[src/rtl/param_pkg.sv]
// param_pkg: shared widths, AR control packing and arbiter state encoding
package param_pkg;
  localparam int ID_WIDTH   = 4;
  localparam int ADDR_WIDTH = 32;
  localparam int DATA_WIDTH = 64;
  localparam int RESP_WIDTH = 4;
  localparam int AR_CTRL_W  = 22;
  typedef enum logic [1:0] {ARB_IDLE, ARB_ADDR, ARB_DATA, ARB_RACK} arb_state_t;
endpackage

[src/rtl/ace_ar_arbiter_rr_pick.sv]
// rr_pick: combinational round-robin search starting just after the last grant
module rr_pick #(
  parameter int NUM_CPU = 2,
  parameter int GW      = $clog2(NUM_CPU)
) (
  input  logic [NUM_CPU-1:0] req,
  input  logic [GW-1:0]      last,
  output logic               any,
  output logic [GW-1:0]      idx
);
  logic [GW-1:0] c;
  // Scanning farthest-first lets the nearest requester overwrite the result.
  always_comb begin
    any = |req;
    idx = '0;
    c   = '0;
    for (int k = NUM_CPU; k >= 1; k--) begin
      c = GW'((int'(last) + k) % NUM_CPU);
      if (req[c]) idx = c;
    end
  end
endmodule

[src/rtl/ace_ar_arbiter.sv]
// ace_ar_arbiter: round-robin AR/R sharing with one outstanding read held until rack
// Optional R id checking is built when ACE_AR_ARBITER_ID_CHECK_EN is defined.
module ace_ar_arbiter
  import param_pkg::*;
#(
  parameter int NUM_CPU = 2,
  parameter int GW      = $clog2(NUM_CPU)
) (
  input  logic                            clk,
  input  logic                            reset,
  input  logic [NUM_CPU-1:0]              m_ar_valid,
  output logic [NUM_CPU-1:0]              m_ar_ready,
  input  logic [NUM_CPU*ID_WIDTH-1:0]     m_ar_id,
  input  logic [NUM_CPU*ADDR_WIDTH-1:0]   m_ar_addr,
  input  logic [NUM_CPU*AR_CTRL_W-1:0]    m_ar_ctrl,
  output logic [NUM_CPU-1:0]              m_r_valid,
  input  logic [NUM_CPU-1:0]              m_r_ready,
  output logic [DATA_WIDTH-1:0]           m_r_data,
  output logic [RESP_WIDTH-1:0]           m_r_resp,
  output logic                            m_r_last,
  output logic [ID_WIDTH-1:0]             m_r_id,
  input  logic [NUM_CPU-1:0]              m_rack,
  output logic                            s_ar_valid,
  input  logic                            s_ar_ready,
  output logic [ID_WIDTH-1:0]             s_ar_id,
  output logic [ADDR_WIDTH-1:0]           s_ar_addr,
  output logic [AR_CTRL_W-1:0]            s_ar_ctrl,
  input  logic                            s_r_valid,
  output logic                            s_r_ready,
  input  logic [DATA_WIDTH-1:0]           s_r_data,
  input  logic [RESP_WIDTH-1:0]           s_r_resp,
  input  logic                            s_r_last,
  input  logic [ID_WIDTH-1:0]             s_r_id,
  output logic [NUM_CPU-1:0]              grant,
  output logic                            id_err
);
  arb_state_t state_q, state_d;
  logic [GW-1:0] g_q, g_d, last_q, last_d, idx;
  logic [ID_WIDTH-1:0] id_q, id_d;
  logic [ADDR_WIDTH-1:0] addr_q, addr_d;
  logic [AR_CTRL_W-1:0] ctrl_q, ctrl_d;
  logic [NUM_CPU-1:0] g_oh, idx_oh;
  logic any, in_data, r_hs;
  rr_pick #(.NUM_CPU(NUM_CPU), .GW(GW)) u_pick (.req(m_ar_valid), .last(last_q), .any(any), .idx(idx));
  assign g_oh    = NUM_CPU'(1) << g_q;
  assign idx_oh  = NUM_CPU'(1) << idx;
  assign in_data = state_q == ARB_DATA;
  assign r_hs    = in_data && s_r_valid && s_r_ready;
  always_comb begin
    state_d    = state_q;
    g_d        = g_q;
    last_d     = last_q;
    id_d       = id_q;
    addr_d     = addr_q;
    ctrl_d     = ctrl_q;
    m_ar_ready = '0;
    case (state_q)
      ARB_IDLE: if (any && !reset) begin
        m_ar_ready = idx_oh;
        g_d        = idx;
        id_d       = m_ar_id[idx*ID_WIDTH +: ID_WIDTH];
        addr_d     = m_ar_addr[idx*ADDR_WIDTH +: ADDR_WIDTH];
        ctrl_d     = m_ar_ctrl[idx*AR_CTRL_W +: AR_CTRL_W];
        state_d    = ARB_ADDR;
      end
      ARB_ADDR: if (s_ar_ready) state_d = ARB_DATA;
      ARB_DATA: if (r_hs && s_r_last) state_d = ARB_RACK;
      default:  if (m_rack[g_q]) begin
        last_d  = g_q;
        state_d = ARB_IDLE;
      end
    endcase
  end
  assign s_ar_valid = state_q == ARB_ADDR;
  assign s_ar_id    = s_ar_valid ? id_q : '0;
  assign s_ar_addr  = s_ar_valid ? addr_q : '0;
  assign s_ar_ctrl  = s_ar_valid ? ctrl_q : '0;
  assign s_r_ready  = in_data && m_r_ready[g_q];
  assign m_r_valid  = (in_data && s_r_valid) ? g_oh : '0;
  assign m_r_data   = in_data ? s_r_data : '0;
  assign m_r_resp   = in_data ? s_r_resp : '0;
  assign m_r_last   = in_data && s_r_last;
  assign m_r_id     = in_data ? s_r_id : '0;
  assign grant      = state_q == ARB_IDLE ? '0 : g_oh;
  always_ff @(posedge clk) begin
    if (reset) begin
      state_q <= ARB_IDLE;
      g_q     <= '0;
      last_q  <= GW'(NUM_CPU - 1);
      id_q    <= '0;
      addr_q  <= '0;
      ctrl_q  <= '0;
    end else begin
      state_q <= state_d;
      g_q     <= g_d;
      last_q  <= last_d;
      id_q    <= id_d;
      addr_q  <= addr_d;
      ctrl_q  <= ctrl_d;
    end
  end
`ifdef ACE_AR_ARBITER_ID_CHECK_EN
  logic err_q;
  always_ff @(posedge clk) begin
    if (reset) err_q <= 1'b0;
    else       err_q <= err_q | (r_hs && s_r_id != id_q);
  end
  assign id_err = err_q;
`else
  assign id_err = 1'b0;
`endif
endmodule

[config.mk]
export PLATFORM = asap7
export DESIGN_NAME = ace_ar_arbiter
export DESIGN_NICKNAME = d
export VERILOG_FILES = /design/src/rtl/param_pkg.sv /design/src/rtl/ace_ar_arbiter_rr_pick.sv /design/src/rtl/ace_ar_arbiter.sv
export SDC_FILE = /design/constraint.sdc
export NUM_CORES = 1
export LEC_CHECK = 0
export BUFFER_PORTS_ARGS = -buffer_cell BUFx2_ASAP7_75t_R
export CAP_MARGIN = 15
export CELL_PAD_IN_SITES_DETAIL_PLACEMENT = 1
export CELL_PAD_IN_SITES_GLOBAL_PLACEMENT = 1
export CORE_MARGIN = 2.5
export CORE_UTILIZATION = 30
export CORNER = TC
export CTS_CLUSTER_SIZE = 24
export DETAILED_ROUTE_END_ITERATION = 12
export HOLD_SLACK_MARGIN = 12.0
export PLACE_DENSITY = 0.91
export SLEW_MARGIN = 10
export SYNTH_ARGS = -nofsm -noshare
export SYNTH_HDL_FRONTEND = slang
export SYNTH_SLANG_ARGS = --single-unit
[constraint.sdc]
# times in ps, capacitances in fF
create_clock -name clk -period 310 [get_ports clk]
set_clock_uncertainty 5 [all_clocks]
set_input_delay 0 -clock clk [delete_from_list [all_inputs] [get_ports clk]]
set_output_delay 0 -clock clk [all_outputs]
set_load 5 [all_outputs]
[asap7_excerpts/config.mk]
# From asap7/config.mk (excerpt)
# The design's config.mk overrides what is set with ?=.
export DONT_USE_CELLS          = *x1p*_ASAP7* *xp*_ASAP7*
export DONT_USE_CELLS          += SDF* ICG*
export IO_PLACER_H             ?= M4
export IO_PLACER_V             ?= M5
export PLACE_DENSITY ?= 0.60
export MIN_ROUTING_LAYER       ?= M2
export MIN_CLK_ROUTING_LAYER   ?= M4
export MAX_ROUTING_LAYER       ?= M7
[asap7_excerpts/tech.lef]
# From asap7/lef/asap7_tech_1x_201209.lef (excerpt)
LAYER M2
  TYPE ROUTING ;
  DIRECTION HORIZONTAL ;
  WIDTH 0.018 ;
  PITCH 0.045 0.036 ;
END M2
LAYER M3
  TYPE ROUTING ;
  DIRECTION VERTICAL ;
  PITCH 0.036 ;
  WIDTH 0.018 ;
END M3
LAYER M4
  TYPE ROUTING ;
  DIRECTION HORIZONTAL ;
  PITCH 0.048 ;
  WIDTH 0.024 ;
END M4
LAYER M5
  TYPE ROUTING ;
  DIRECTION VERTICAL ;
  PITCH 0.048 ;
  WIDTH 0.024 ;
END M5
LAYER M6
  TYPE ROUTING ;
  DIRECTION HORIZONTAL ;
  PITCH 0.064 ;
  WIDTH 0.032 ;
END M6
LAYER M7
  TYPE ROUTING ;
  DIRECTION VERTICAL ;
  PITCH 0.064 ;
  WIDTH 0.032 ;
  TYPE ROUTING ;
  DIRECTION VERTICAL ;
END M7
# From asap7/lef/asap7sc7p5t_28_R_1x_220121a.lef (excerpt)
SITE asap7sc7p5t
  CLASS CORE ;
  SIZE 0.054 BY 0.270 ;
END asap7sc7p5t
[asap7_excerpts/setRC.tcl]
# From asap7/setRC.tcl (excerpt)
# Resistance in kohm and capacitance in fF, per um of wire. Final timing uses extracted values instead.
set_layer_rc -layer M2 -resistance 4.62311E-02 -capacitance 1.84542E-01
set_layer_rc -layer M3 -resistance 3.63251E-02 -capacitance 1.53955E-01
set_layer_rc -layer M4 -resistance 2.03083E-02 -capacitance 1.89434E-01
set_layer_rc -layer M5 -resistance 1.93005E-02 -capacitance 1.71593E-01
set_layer_rc -layer M6 -resistance 1.18619E-02 -capacitance 1.76146E-01
set_layer_rc -layer M7 -resistance 1.25311E-02 -capacitance 1.47030E-01
set_wire_rc -signal -resistance 3.23151E-02 -capacitance 1.73323E-01
set_wire_rc -clock -resistance 5.13971E-02 -capacitance 1.44549E-01
[asap7_excerpts/cells.lib]
/* Parts of the Liberty data used for synthesis and timing (excerpt, values as in the source). It
   holds, for a selection of cell families, the type with the most total area after synthesis. It
   also covers part of the worst setup path after synthesis. Delay tables are given for some arcs of
   that path. The other tables are samples, cut to their first index points. All files have the
   units and conditions of the first. Other cells, attributes and tables are omitted. */
/* asap7/lib/NLDM/asap7sc7p5t_INVBUF_RVT_TT_nldm_220122.lib.gz */
library (asap7sc7p5t_INVBUF_RVT_TT_nldm_211120) {
  delay_model : table_lookup;
  capacitive_load_unit (1,ff);
  leakage_power_unit : "1pW";
  time_unit : "1ps";
  voltage_unit : "1V";
  nom_temperature : 25;
  nom_voltage : 0.7;
  operating_conditions (PVT_0P7V_25C) {
    process : 1;
    temperature : 25;
    voltage : 0.7;
  }
  lu_table_template (delay_template_7x7_x1) {
    variable_1 : input_net_transition;
    variable_2 : total_output_net_capacitance;
  }
  cell (BUFx4f_ASAP7_75t_R) {
    area : 0.11664;
    pin (Y) {
      direction : output;
      function : "A";
      timing () {
        related_pin : "A";
        timing_sense : positive_unate;
        timing_type : combinational;
        cell_rise (delay_template_7x7_x1) {
          index_1 ("5, 10, 20, 40, 80, 160, 320");
          index_2 ("2.88, 5.76, 11.52, 23.04, 46.08, 92.16, 184.32");
          values ( \
            "16.4517, 19.7201, 25.7617, 37.3911, 60.3865, 106.334, 197.976", \
            "18.1406, 21.4667, 27.5154, 39.1462, 62.1463, 108.011, 199.651", \
            "21.4466, 24.7324, 30.7449, 42.3014, 65.3089, 111.178, 202.82", \
            "26.5543, 29.9432, 36.0322, 47.7255, 70.6173, 116.476, 208.111", \
            "33.5694, 37.0291, 43.1207, 54.7874, 77.8229, 123.516, 215.26", \
            "42.7992, 46.5613, 52.7835, 64.3543, 87.3616, 133.341, 225.055", \
            "54.4709, 58.7479, 65.3142, 77.0035, 99.8476, 146.332, 237.401" \
          );
        }
      }
    }
    pin (A) {
      direction : input;
      capacitance : 1.00419;
      rise_capacitance : 1.00419;
      fall_capacitance : 1.00375;
    }
  }
}
/* asap7/lib/NLDM/asap7sc7p5t_OA_RVT_TT_nldm_211120.lib.gz */
library (asap7sc7p5t_OA_RVT_TT_nldm_211120) {
  power_lut_template (power_template_7x7_x1) {
    variable_1 : input_transition_time;
    variable_2 : total_output_net_capacitance;
  }
  cell (OA211x2_ASAP7_75t_R) {
    area : 0.11664;
    leakage_power () {
      value : 158.446;
    }
    pin (Y) {
      direction : output;
      function : "(A1 * B * C) + (A2 * B * C)";
      internal_power () {
        related_pin : "C";
        when : "(!A1 * A2 * B)";
        rise_power (power_template_7x7_x1) {
          index_1 ("5, 10");
          index_2 ("1.44, 2.88, 5.76");
          values ( \
            "0.182451, 0.188444, 0.196101", \
            "0.18054, 0.186668, 0.194851" \
          );
        }
      }
    }
    pin (A1) {
      direction : input;
      capacitance : 0.488092;
      rise_capacitance : 0.483123;
      fall_capacitance : 0.488092;
    }
    pin (A2) {
      direction : input;
      capacitance : 0.516908;
      rise_capacitance : 0.516651;
      fall_capacitance : 0.516908;
    }
    pin (B) {
      direction : input;
      capacitance : 0.393812;
      rise_capacitance : 0.393812;
      fall_capacitance : 0.387549;
    }
    pin (C) {
      direction : input;
      capacitance : 0.404454;
      rise_capacitance : 0.404454;
      fall_capacitance : 0.395856;
    }
  }
}
/* asap7/lib/NLDM/asap7sc7p5t_SEQ_RVT_TT_nldm_220123.lib */
library (asap7sc7p5t_SEQ_RVT_TT_nldm_220123) {
  power_lut_template (passive_power_template_7x1) {
    variable_1 : input_transition_time;
  }
  cell (DFFHQNx1_ASAP7_75t_R) {
    area : 0.2916;
    leakage_power () {
      value : 229.737;
    }
    pin (QN) {
      direction : output;
      function : "IQN";
    }
    pin (CLK) {
      direction : input;
      capacitance : 0.474736;
      rise_capacitance : 0.474467;
      fall_capacitance : 0.474736;
      internal_power () {
        when : "(!D * !QN)";
        fall_power (passive_power_template_7x1) {
          index_1 ("5, 10, 20");
          values ( \
            "0.573837, 0.570405, 0.564506" \
          );
        }
      }
    }
    pin (D) {
      direction : input;
      capacitance : 0.558822;
      rise_capacitance : 0.558822;
      fall_capacitance : 0.555706;
    }
    ff (IQN,IQNN) {
      clocked_on : "CLK";
      next_state : "!D";
    }
  }
}
/* asap7/lib/NLDM/asap7sc7p5t_SIMPLE_RVT_TT_nldm_211120.lib.gz */
library (asap7sc7p5t_SIMPLE_RVT_TT_nldm_211120) {
  lu_table_template (delay_template_7x7_x1) {
    variable_1 : input_net_transition;
    variable_2 : total_output_net_capacitance;
  }
  cell (AND3x1_ASAP7_75t_R) {
    area : 0.08748;
    leakage_power () {
      value : 100.76;
    }
    pin (Y) {
      direction : output;
      function : "(A * B * C)";
    }
    pin (A) {
      direction : input;
      capacitance : 0.589755;
      rise_capacitance : 0.589102;
      fall_capacitance : 0.589755;
    }
    pin (B) {
      direction : input;
      capacitance : 0.553015;
      rise_capacitance : 0.553015;
      fall_capacitance : 0.541101;
    }
    pin (C) {
      direction : input;
      capacitance : 0.55229;
      rise_capacitance : 0.55229;
      fall_capacitance : 0.539277;
    }
  }
  cell (NAND2x1_ASAP7_75t_R) {
    area : 0.08748;
    leakage_power () {
      value : 91.2355;
    }
    pin (Y) {
      direction : output;
      function : "(!A) + (!B)";
      timing () {
        related_pin : "B";
        timing_sense : negative_unate;
        timing_type : combinational;
        cell_rise (delay_template_7x7_x1) {
          index_1 ("5, 10, 20, 40, 80, 160, 320");
          index_2 ("0.72, 1.44, 2.88, 5.76, 11.52, 23.04, 46.08");
          values ( \
            "8.419, 11.4826, 17.3441, 28.825, 51.5979, 97.0323, 187.847", \
            "10.162, 13.1686, 19.0423, 30.5922, 53.3917, 98.8044, 189.635", \
            "13.3084, 16.7799, 22.6515, 34.1504, 57.0868, 102.469, 193.251", \
            "17.7759, 22.5123, 29.8862, 41.8162, 64.6018, 110.272, 200.694", \
            "24.1527, 30.6965, 40.686, 55.8825, 79.3889, 124.63, 215.237", \
            "33.4962, 42.2914, 56.0224, 77.1194, 108.249, 155.287, 246.146", \
            "47.5216, 58.9688, 78.0247, 106.629, 149.89, 212.137, 307.112" \
          );
        }
      }
    }
    pin (A) {
      direction : input;
      capacitance : 0.990183;
      rise_capacitance : 0.990183;
      fall_capacitance : 0.953971;
    }
    pin (B) {
      direction : input;
      capacitance : 0.990331;
      rise_capacitance : 0.988843;
      fall_capacitance : 0.990331;
    }
  }
  cell (OR3x1_ASAP7_75t_R) {
    area : 0.08748;
    pin (Y) {
      direction : output;
      function : "(A) + (B) + (C)";
      timing () {
        related_pin : "B";
        timing_sense : positive_unate;
        timing_type : combinational;
        cell_fall (delay_template_7x7_x1) {
          index_1 ("5, 10, 20, 40, 80, 160, 320");
          index_2 ("0.72, 1.44, 2.88, 5.76, 11.52, 23.04, 46.08");
          values ( \
            "27.4302, 31.0292, 36.947, 47.2419, 66.3424, 103.807, 178.462", \
            "28.5706, 32.1562, 38.094, 48.3869, 67.5059, 104.964, 179.622", \
            "30.9661, 34.5532, 40.4876, 50.7821, 69.9154, 107.366, 182.025", \
            "35.4464, 39.0772, 45.0603, 55.3883, 74.5117, 111.955, 186.613", \
            "42.1911, 46.0072, 52.2006, 62.8343, 82.1971, 119.682, 194.327", \
            "52.2049, 56.285, 62.7755, 73.5906, 93.0974, 131.046, 205.641", \
            "67.7803, 72.1708, 79.2073, 90.3937, 110.074, 147.822, 223.104" \
          );
        }
      }
    }
    pin (A) {
      direction : input;
      capacitance : 0.591509;
      rise_capacitance : 0.591509;
      fall_capacitance : 0.589412;
    }
    pin (B) {
      direction : input;
      capacitance : 0.553062;
      rise_capacitance : 0.541743;
      fall_capacitance : 0.553062;
    }
    pin (C) {
      direction : input;
      capacitance : 0.553348;
      rise_capacitance : 0.540973;
      fall_capacitance : 0.553348;
    }
  }
}
== Use of the excerpt's cells after synthesis ==
{| class="wikitable"
|+ Cells by type
! cell !! number !! total area (um2)
|-
| DFFHQNx1 || 62 || 18.079
|-
| OA211x2 || 60 || 6.998
|-
| AND3x1 || 75 || 6.561
|-
| NAND2x1 || 62 || 5.424
|-
| BUFx4f || 4 || 0.467
|-
| OR3x1 || 2 || 0.175
|-
| other types (14) || 259 || 22.162
|-
| total || 524 || 59.865
|}

== Cell delays on the worst setup path before layout ==
OpenSTA, ideal clock, no wires.

* Kind: reg-to-reg
* Clock arrival at the launching flip-flop: 0.0 ps

{| class="wikitable"
|+ Arcs
! cell !! arc !! edges !! slew at the input (ps) !! load capacitance (fF) !! arc delay (ps)
|-
| DFFHQNx1 || CLK -> QN || rise -> rise || 0.0 || 1.00 || 47.1
|-
| BUFx4f || A -> Y || rise -> rise || 20.6 || 4.97 || 24.0
|-
| NAND2x1 || A -> Y || rise -> fall || 15.2 || 1.61 || 12.6
|-
| OR3x1 || B -> Y || fall -> fall || 14.3 || 1.83 || 34.8
|-
| BUFx3 || A -> Y || fall -> fall || 19.4 || 5.77 || 27.8
|-
| BUFx3 || A -> Y || fall -> fall || 17.6 || 9.91 || 31.8
|-
| NAND2x1 || B -> Y || fall -> rise || 26.6 || 0.39 || 13.0
|-
| OA211x2 || B -> Y || rise -> rise || 15.5 || 0.56 || 26.9
|}

* Data arrival time: 218.0 ps
* Data required time: 284.9 ps
* Slack: 66.9 ps

==> flow_summary.ini <==
[placement]
globalplace.congestion = 0.555
dp.cells = 924
final_hpwl_from_detailed_placement_mm = 2.21
place.port_buffers = 337

[floorplanning]
dieArea_sq_um = 366
floorplan.die.width_microns = 19.1
rows = 51
floorplan.die.height_microns = 19.1
initial_utilization = 0.310
core_sq_um = 193
ioPinCount = 339

[power]
power_density_cells_nw_per_um2 = 10000
power.ir.vdd_worst_uv = 3480
internal-power_mw = 0.650
total_leakage_power_nw = 105
p_sw_mw = 0.420
power_frac_clock = 0.195
netSwitchingFraction = 0.392
comb_power_share = 0.501
seq_power_share = 0.304

[logic_synthesis]
synthesis.area_sq_um = 59.9
netlist_top_cells_area = DFFHQNx1_ASAP7_75t_R, OA211x2_ASAP7_75t_R, AND3x1_ASAP7_75t_R, AND2x2_ASAP7_75t_R, NAND2x1_ASAP7_75t_R
syn_nets = 723
yosys.area.top_type = DFFHQNx1_ASAP7_75t_R
synth_cells = 524
synth_top_cell_area_share = 0.302
syn_area_per_cell_sq_um = 0.114
synth_sequential_area_ratio = 0.302
synth_warnings = 1
post_synth_num_cell_types = 20
synth-seq-cells = 62

[sta]
report.final.hold_viol_count = 0
fin_hold_ws_ps = 12.0
tightest_slew_ps = 168
max_freq_ghz = 3.03
post-route-period-util = 1.07
finalSetupViolCount = 23
slew_headroom = 0.476
postLayoutSetupSlackWorst_ps = -20.3
drv_slew = 0
period_minus_slack_ps = 330

[drt]
antenna_left = 0
wl_mm = 3.54
firstDrtPassIters = 4
drc_violation_count_after_routing = 0
viasPerCell = 6.33
vias = 7684
routedWlPerCell_microns = 2.92
drt_first_iter_violations = 109

[cells_and_area]
fin_cells = 1213
antenna_diodes = 0
area_occupied_by_multi_input_gates_sq_um = 36.8
post_route_cells_drive_above_1_share = 0.700
syn2layout_area_growth_pct = 78.3
ff_latch_area_sq_um = 18.1
final.fill_count = 1638
layout.nets = 1305

[critical_path]
critical_path_peak_fanout = 43
r2r-end = id_q[3]$_SDFFE_PP0P_
reg2reg_from = state_q[0]$_SDFFE_PP0P_
setup.worst_path.end_class = output port
rrSetupSlack_ps = 28
start_kind = flop
worst-setup-path-type = reg2out
r2r_cells = 6
crit_arrival_ps = 325
worst_ep_required_time_ps = 305

[global_route]
first_pass_grt_wire_length_mm = 4.57
largest_net_degree_at_the_start_of_global_routing = 78
grt_util_all_layers = 0.103
total_gr_overflow = 0
grt_pass1_vias = 7298

[run_status]
outcome = complete, but fails checks
violations = negative setup slack

[clock_tree]
clock_sinks = 62
num_cts_buffers = 9
cts_post_setup_buffers_inserted = 0
clock_tree_from_tritoncts = built
clk_root_buffer_cell = BUFx4_ASAP7_75t_R
clk_path_buf_depth = 2
h_tree_levels = 3
clkSlewWorstSetupHoldPaths_ps = 22
clock_insertion_delay_at_the_later_pin_of_the_skew_report_ps = 63

[worst_hold_path]
hold_path_startpoint = m_ar_valid[1]
min-delay-path-class = in2reg
hold-path-endpoint = g_q$_SDFFE_PP0P_
hold_path_depth = 5

[flow_run]
max-cap-violations = 0
[cells by family (layout without fill, tap and decap cells)]
logic type             count (synthesis)  after routing  share of synthesized area
other                                  1              1                   0.000731
AOI/OAI and AO/OA                    128            128                      0.220
and+or+nand+nor                      269            269                      0.394
buffers and inverters                 64            651                     0.0828
DFF                                   62             62                      0.302
[worst max path at each step]
stage                              endpoint                     from  slack, ps
global route                  s_ar_addr[22]  state_q[1]$_SDFFE_PP0P_        -19
CTS                            s_ar_addr[4]  state_q[0]$_SDFFE_PP0P_          8
floorplan            ctrl_q[0]$_SDFFE_PP0P_  state_q[1]$_SDFFE_PP0P_         67
finish                        s_ar_addr[22]  state_q[1]$_SDFFE_PP0P_        -20
detailed placement  ctrl_q[19]$_SDFFE_PP0P_  state_q[0]$_SDFFE_PP0P_         49
global placement    ctrl_q[20]$_SDFFE_PP0P_  state_q[0]$_SDFFE_PP0P_         51
[power groups by stage]
stage,Sequential [mW],Combinational [mW],Clock (mW)
after global placement,0.332,0.436,0
after CTS,0.322,0.502,0.205
after floorplan,0.328,0.337,0
after detailed placement,0.332,0.440,0
final,0.325,0.536,0.208
after global routing,0.327,0.557,0.216
[placed cells by master, fill, tap and decap left out, types with 3 or more instances in the layout]
master                Yosys  routed
BUFx4_ASAP7_75t_R         0       9
BUFx6f_ASAP7_75t_R        3       7
INVx1_ASAP7_75t_R         8       6
AO21x1_ASAP7_75t_R       61      61
DFFHQNx1_ASAP7_75t_R     62      61
OA21x2_ASAP7_75t_R        3       3
BUFx2_ASAP7_75t_R        40     611
AND3x1_ASAP7_75t_R       75      75
OA211x2_ASAP7_75t_R      60      60
AND2x2_ASAP7_75t_R       67      67
BUFx3_ASAP7_75t_R         9       8
BUFx4f_ASAP7_75t_R        4       5
NOR2x1_ASAP7_75t_R       62      62
NAND2x1_ASAP7_75t_R      62      62
[area by class of cell]
cell class | instances | area share
Tap cell | 102 | 0.0279
Sequential cell | 62 | 0.169
Tie cell | 1 | 0.000410
Clock buffer | 15 | 0.0178
Timing Repair Buffer | 627 | 0.435
Inverter | 8 | 0.00369
Multi-Input combinational cell | 397 | 0.345
Clock inverter | 1 | 0.000683
[metal layers]
layer	GRT usage	share of wire	vias up	wire length [microns]
M3	0.196	0.46	614	1640
M1	-	-	2941	-
M2	0.175	0.30	3929	1060
M7	0	0	-	0
M4	0.0730	0.14	194	504
M6	0	0	2	0
M5	0.0623	0.093	4	329
[metrics by stage]
| stage | util | setup WS, ps | power (mW) | instance area, sq um | TNS [ps] |
|---|---|---|---|---|---|
| floorplan | - | 66.9 | 0.665 | 59.9 | 0 |
| global placement | 0.438 | 51.4 | 0.767 | 84.7 | 0 |
| detailed placement | 0.438 | 49.3 | 0.772 | 84.7 | 0 |
| CTS | 0.521 | 8.43 | 1.03 | 101 | 0 |
| global route | 0.552 | -18.8 | 1.10 | 107 | -236 |
| finish | 0.552 | -20.3 | 1.07 | 107 | -218 |
[what timing repair did]
action / CTS / global route
cloned: 0 / 0
hold buffers: 191 / 82
resized for setup: 2 / 5
endpoints found under the hold margin: 61 / 60
setup endpoints to repair: 26 / 49
[flip-flops by register name, indices dropped and copies added, names as in the netlist]
| name | cells |
|---|---|
| addr_q | 32 |
| last_q | 1 |
| g_q | 1 |
| ctrl_q | 22 |
| id_q | 4 |
| state_q | 2 |
[worst max-delay path: stages, from the launching register on]
cell and delay, ps:
DFFHQNx1_ASAP7_75t_R 58, BUFx3_ASAP7_75t_R 30, NAND2x1_ASAP7_75t_R 19, BUFx8_ASAP7_75t_R 35
NOR2x1_ASAP7_75t_R 31, BUFx2_ASAP7_75t_R 37
[synth_stat cells]
cell                  count
AOI211x1_ASAP7_75t_R      1
AO221x1_ASAP7_75t_R       1
BUFx3_ASAP7_75t_R         9
INVx1_ASAP7_75t_R         8
NAND2x1_ASAP7_75t_R      62
TIELOx1_ASAP7_75t_R       1
OAI21x1_ASAP7_75t_R       1
OA21x2_ASAP7_75t_R        3
AND3x1_ASAP7_75t_R       75
AND2x2_ASAP7_75t_R       67
BUFx6f_ASAP7_75t_R        3
AOI21x1_ASAP7_75t_R       1
DFFHQNx1_ASAP7_75t_R     62
NOR2x2_ASAP7_75t_R        1
NOR2x1_ASAP7_75t_R       62
AO21x1_ASAP7_75t_R       61
BUFx2_ASAP7_75t_R        40
OA211x2_ASAP7_75t_R      60
BUFx4f_ASAP7_75t_R        4
OR3x1_ASAP7_75t_R         2
Power figures use the tool's default switching activity.
